$ cat src/rtl/rfft_loader.sv
// Input staging for the 256-point radix-2 FFT: scatters natural-order samples
// into four 64-deep banks, zero-pads short frames and hands off to the core.
module rfft_loader #(
    parameter int WIDTH  = 32,
    parameter int NPOINT = 256
) (
    input  logic             Clk,
    input  logic             Reset_n,
    input  logic             s_valid,
    output logic             s_ready,
    input  logic [WIDTH-1:0] s_data,
    input  logic             s_last,
    output logic [3:0]       wr_we,
    output logic [5:0]       wr_addr,
    output logic [WIDTH-1:0] wr_data,
    output logic             core_start,
    input  logic             core_done,
    output logic             busy,
    output logic             frame_err
);

    localparam logic [2:0] ST_IDLE    = 3'd0;
    localparam logic [2:0] ST_LOAD    = 3'd1;
    localparam logic [2:0] ST_PAD     = 3'd2;
    localparam logic [2:0] ST_HANDOFF = 3'd3;
    localparam logic [2:0] ST_BUSY    = 3'd4;

    localparam logic [7:0] LAST_IDX = 8'(NPOINT - 1);

    logic [2:0] state;
    logic [7:0] idx;
    logic       core_done_q;
    logic       accept;
    logic       done_rise;
    logic [3:0] bank_we;

    assign s_ready   = (state == ST_LOAD);
    assign accept    = s_valid && s_ready;
    assign done_rise = core_done && !core_done_q;

    // Bank is {n[7], n[0]}: even/odd split within each half of the frame.
    assign bank_we = 4'b0001 << {idx[7], idx[0]};

    always_ff @(posedge Clk) begin
        if (!Reset_n) begin
            state       <= ST_IDLE;
            idx         <= '0;
            core_done_q <= 1'b0;
            wr_we       <= '0;
            wr_addr     <= '0;
            wr_data     <= '0;
            core_start  <= 1'b0;
            busy        <= 1'b0;
            frame_err   <= 1'b0;
        end else begin
            wr_we       <= '0;
            core_start  <= 1'b0;
            frame_err   <= 1'b0;
            core_done_q <= core_done;

            case (state)
                ST_IDLE: begin
                    idx   <= '0;
                    state <= ST_LOAD;
                end

                ST_LOAD: begin
                    if (accept) begin
                        wr_we   <= bank_we;
                        wr_addr <= idx[6:1];
                        wr_data <= s_data;
                        idx     <= idx + 8'd1;
                        if (idx == LAST_IDX) begin
                            state <= ST_HANDOFF;
                            if (!s_last) begin
                                frame_err <= 1'b1;
                            end
                        end else if (s_last) begin
                            state     <= ST_PAD;
                            frame_err <= 1'b1;
                        end
                    end
                end

                ST_PAD: begin
                    wr_we   <= bank_we;
                    wr_addr <= idx[6:1];
                    wr_data <= '0;
                    idx     <= idx + 8'd1;
                    if (idx == LAST_IDX) begin
                        state <= ST_HANDOFF;
                    end
                end

                // One idle cycle so the final bank write lands before the core reads.
                ST_HANDOFF: begin
                    state      <= ST_BUSY;
                    core_start <= 1'b1;
                    busy       <= 1'b1;
                end

                ST_BUSY: begin
                    if (done_rise) begin
                        state <= ST_LOAD;
                        busy  <= 1'b0;
                        idx   <= '0;
                    end
                end

                default: begin
                    state <= ST_IDLE;
                end
            endcase
        end
    end

endmodule

$ cat config.mk
export PLATFORM = asap7
export DESIGN_NAME = rfft_loader
export DESIGN_NICKNAME = d
export VERILOG_FILES = /design/src/rtl/rfft_loader.sv
export SDC_FILE = /design/constraint.sdc
export NUM_CORES = 1
export LEC_CHECK = 0
export BUFFER_PORTS_ARGS = -buffer_cell BUFx2_ASAP7_75t_R
export CAP_MARGIN = 20
export CORE_AREA = 1.5 1.5 11.5 11.7
export CORNER = TC
export DETAILED_ROUTE_END_ITERATION = 7
export DIE_AREA = 0 0 13 13.2
export PLACE_DENSITY = 0.66
export SYNTH_ARGS = -nofsm -noshare
export SYNTH_HDL_FRONTEND = slang
export SYNTH_SLANG_ARGS = --single-unit
$ cat constraint.sdc
# times in ps, capacitances in fF
create_clock -name Clk -period 270 [get_ports Clk]
set_input_delay 54 -clock Clk [delete_from_list [all_inputs] [get_ports Clk]]
set_output_delay 54 -clock Clk [all_outputs]
set_load 0.5 [all_outputs]
==> out/qor.csv <==
stage,metric,value,unit
final_layout,final_core_util,48.7,%
final_layout,fin_area,48.3,um^2
timing,period_share,96.2,%
timing,tns,0,ps
floorplan,die_y,13.2,um
clock_network,clockBufferDepth,2,
floorplan,core,99.3,um^2
placement,portBuffers,82,
logic_synthesis,synth_area_leaders,"DFFHQNx1, OA21x2, NOR2x1",
drt,drc,0,
timing,min_period,260,ps
setup_path,startpoint_type,register,
grt,gr-usage-all-layers,5.77,%
job,maxCapViolCount,0,
drt,drt-initial-drc-count,48,
drt,avgViaCountPerCell,6.00,
timing,drv_slew,0,
logic_synthesis,synth.top_cells.by_count,"DFFHQNx1, INVx1, NOR2x1",
pwr,p_total,1.18,mW
timing,max_slew_margin,77.3,%
pwr,leakage,45.8,nW
drt,wl_per_cell,1.67,um
timing,fin_skew,4.35,ps
pwr,vdd_drop_max,0.00600,V
logic_synthesis,synth_fp_nets,345,
run_status,outcome,completed,
setup_path,endpoint_kind,output pin,
floorplan,rows,37,
logic_synthesis,synth_flop_cell,DFFHQNx1,
final_layout,area_growth,25.3,%
floorplan,dieArea,172,um^2
timing,hold_violations,0,
floorplan,io-pin-count,83,
logic_synthesis,syn_avg_cell_area,0.125,um^2
logic_synthesis,synth_seq_cells,57,
timing,fmax,3850,MHz
timing,finalSetupViolations,0,
setup_path,reg2reg_depth,7,
clock_network,cts-root-buf,BUFx2,
pwr,powerDensity,24500,nW/um^2
min_path,hold_path.class,primary input to register,
clock_network,cts.htree.levels,3,
placement,hpwl,601,um
logic_synthesis,ys_seq_area_share,43.1,%
setup_path,reg2reg_to,wr_data[7],
grt,grt_pass1_wl,1280,um
clock_network,clk_pin_slew,28,ps
logic_synthesis,synth_most_common_cell,DFFHQNx1,
floorplan,die_w,13,um
logic_synthesis,synth_area,38.6,um^2
drt,firstDrtPassIters,2,
placement,placed_cell_area,46.4,um^2
logic_synthesis,synth_top_cell_area_share,43.1,%
setup_path,required,216,ps
placement,dp.cells,464,
drt,totalWireLength,806,um
placement,gp_congestion,0.507,
clock_network,clock_latency,60,ps
final_layout,final_layout_size_suffix_gt1_share,45.7,%
clock_network,hold_buffers,0,
floorplan,initial_core_util,38.9,%
drt,via_count,2899,
setup_path,arrival,206,ps
logic_synthesis,syn-instance-count,308,
timing,worstMarginPinSlew,72.6,ps
logic_synthesis,synth_largest_area_cell,DFFHQNx1,
logic_synthesis,ys_types,27,
clock_network,numCtsBuffers,9,
grt,grt_remaining_overflow,0,
logic_synthesis,async_flop_share,0,%
setup_path,setup.worst_path.end,s_ready,
grt,grt_pass1_vias,2774,
final_layout,num-nets-final,441,
clock_network,cts.sinks,57,
setup_path,rr_startpoint,state[0],
drt,drtAntennaViolNets,0,
final_layout,n_antenna_cell,0,
setup_path,cp_max_fo,4,
final_layout,stdcell_count,483,
setup_path,r2r_slack,11,ps
setup_path,crit_start,state[1],
clock_network,cts_tree,built,
logic_synthesis,synth_warnings,1,
grt,grt_max_degree,50,
setup_path,critPathKind,register to output pin,
cells by family after synthesis:
logic type	share of synthesized area (%)
AND/OR/NAND/NOR	25.6
buffers and inverters	12.8
AO/OA/AOI/OAI	17.7
flip-flops	43.1
XOR/XNOR	0.831
placed cells by master (no fill, tap or decap):
cell type | Yosys | routed
BUFx6f | 7 | 6
AND4x2 | 7 | 7
AO32x1 | 4 | 4
BUFx10 | 0 | 3
INVx2 | 1 | 1
OR4x1 | 3 | 3
AND3x1 | 35 | 35
INVx1 | 54 | 53
AO21x1 | 9 | 9
NAND2x1 | 7 | 7
AOI21x1 | 4 | 4
AND2x2 | 8 | 8
INVx3 | 0 | 1
OR3x1 | 7 | 7
NOR3x1 | 1 | 1
AND2x6 | 1 | 1
DFFHQNx1 | 57 | 57
OA211x2 | 8 | 8
XOR2x2 | 2 | 2
OAI21x1 | 4 | 4
AO221x1 | 1 | 1
OA21x2 | 35 | 35
BUFx2 | 8 | 92
AND4x1 | 1 | 1
OR2x2 | 2 | 2
NOR2x1 | 36 | 36
BUFx3 | 3 | 19
BUFx4f | 1 | 2
routing by layer:
layer	global-route usage (%)	wire, um	vias to the layer above
M2	13.0	338	1495
M3	10.1	350	168
M7	0	0	-
M6	0	0	0
M4	2.98	80	45
M5	2.43	38	0
M1	-	-	1191
through the flow:
stage	hold WS [ps]	worst slack (ps)
2_1_floorplan	55.8	4.03
3_3_place_gp	58.2	12.3
3_5_place_dp	58.9	9.20
4_1_cts	7.09	3.20
5_1_grt	2.74	-0.440
6_report	9.48	10.3
worst max-delay path, cell delays in order (launching register included):
cell and delay [ps]:
DFFHQNx1 69, BUFx3 29, AND3x1 29, BUFx3 19
what timing repair did:
item	in CTS	in global routing
endpoints found under the setup margin	1	1
resized for setup	1	2
setup buffers	1	2
cloned	0	0
pin swaps	0	1
area by class of cell:
cell class | count | area (um^2)
Tap cell | 74 | 2.16
Timing Repair Buffer | 106 | 8.44
Multi-Input combinational cell | 175 | 17.0
Sequential cell | 57 | 16.6
Inverter | 55 | 2.45
Clock buffer | 16 | 1.65
Fill cell | 543 | 50.9
worst min-delay path by stage:
| stage | slack [ps] | cells after the start | endpoint | from |
|---|---|---|---|---|
| after floorplan | 56 | 1 | idx[5] | idx[5] |
| after global placement | 58 | 1 | idx[5] | idx[5] |
| after detailed placement | 59 | 1 | idx[5] | idx[5] |
| after CTS | 7 | 2 | wr_data[26] | s_data[26] |
| after global routing | 3 | 2 | wr_data[26] | s_data[26] |
| final | 9 | 2 | wr_data[26] | s_data[26] |
flip-flops by register name (all words and copies together) (netlist names):
register     count
wr_addr          6
busy             1
idx              8
wr_we            4
core_done_q      1
wr_data         32
state            3
frame_err        1
core_start       1
power by group:
part / switching, mW / leakage, nW / internal [mW]
Clock: 0.0898 / 1.94 / 0.0999
Combinational: 0.262 / 31.2 / 0.296
Sequential: 0.0473 / 12.7 / 0.388
Total: 0.399 / 45.8 / 0.785
Power figures use the tool's default switching activity.
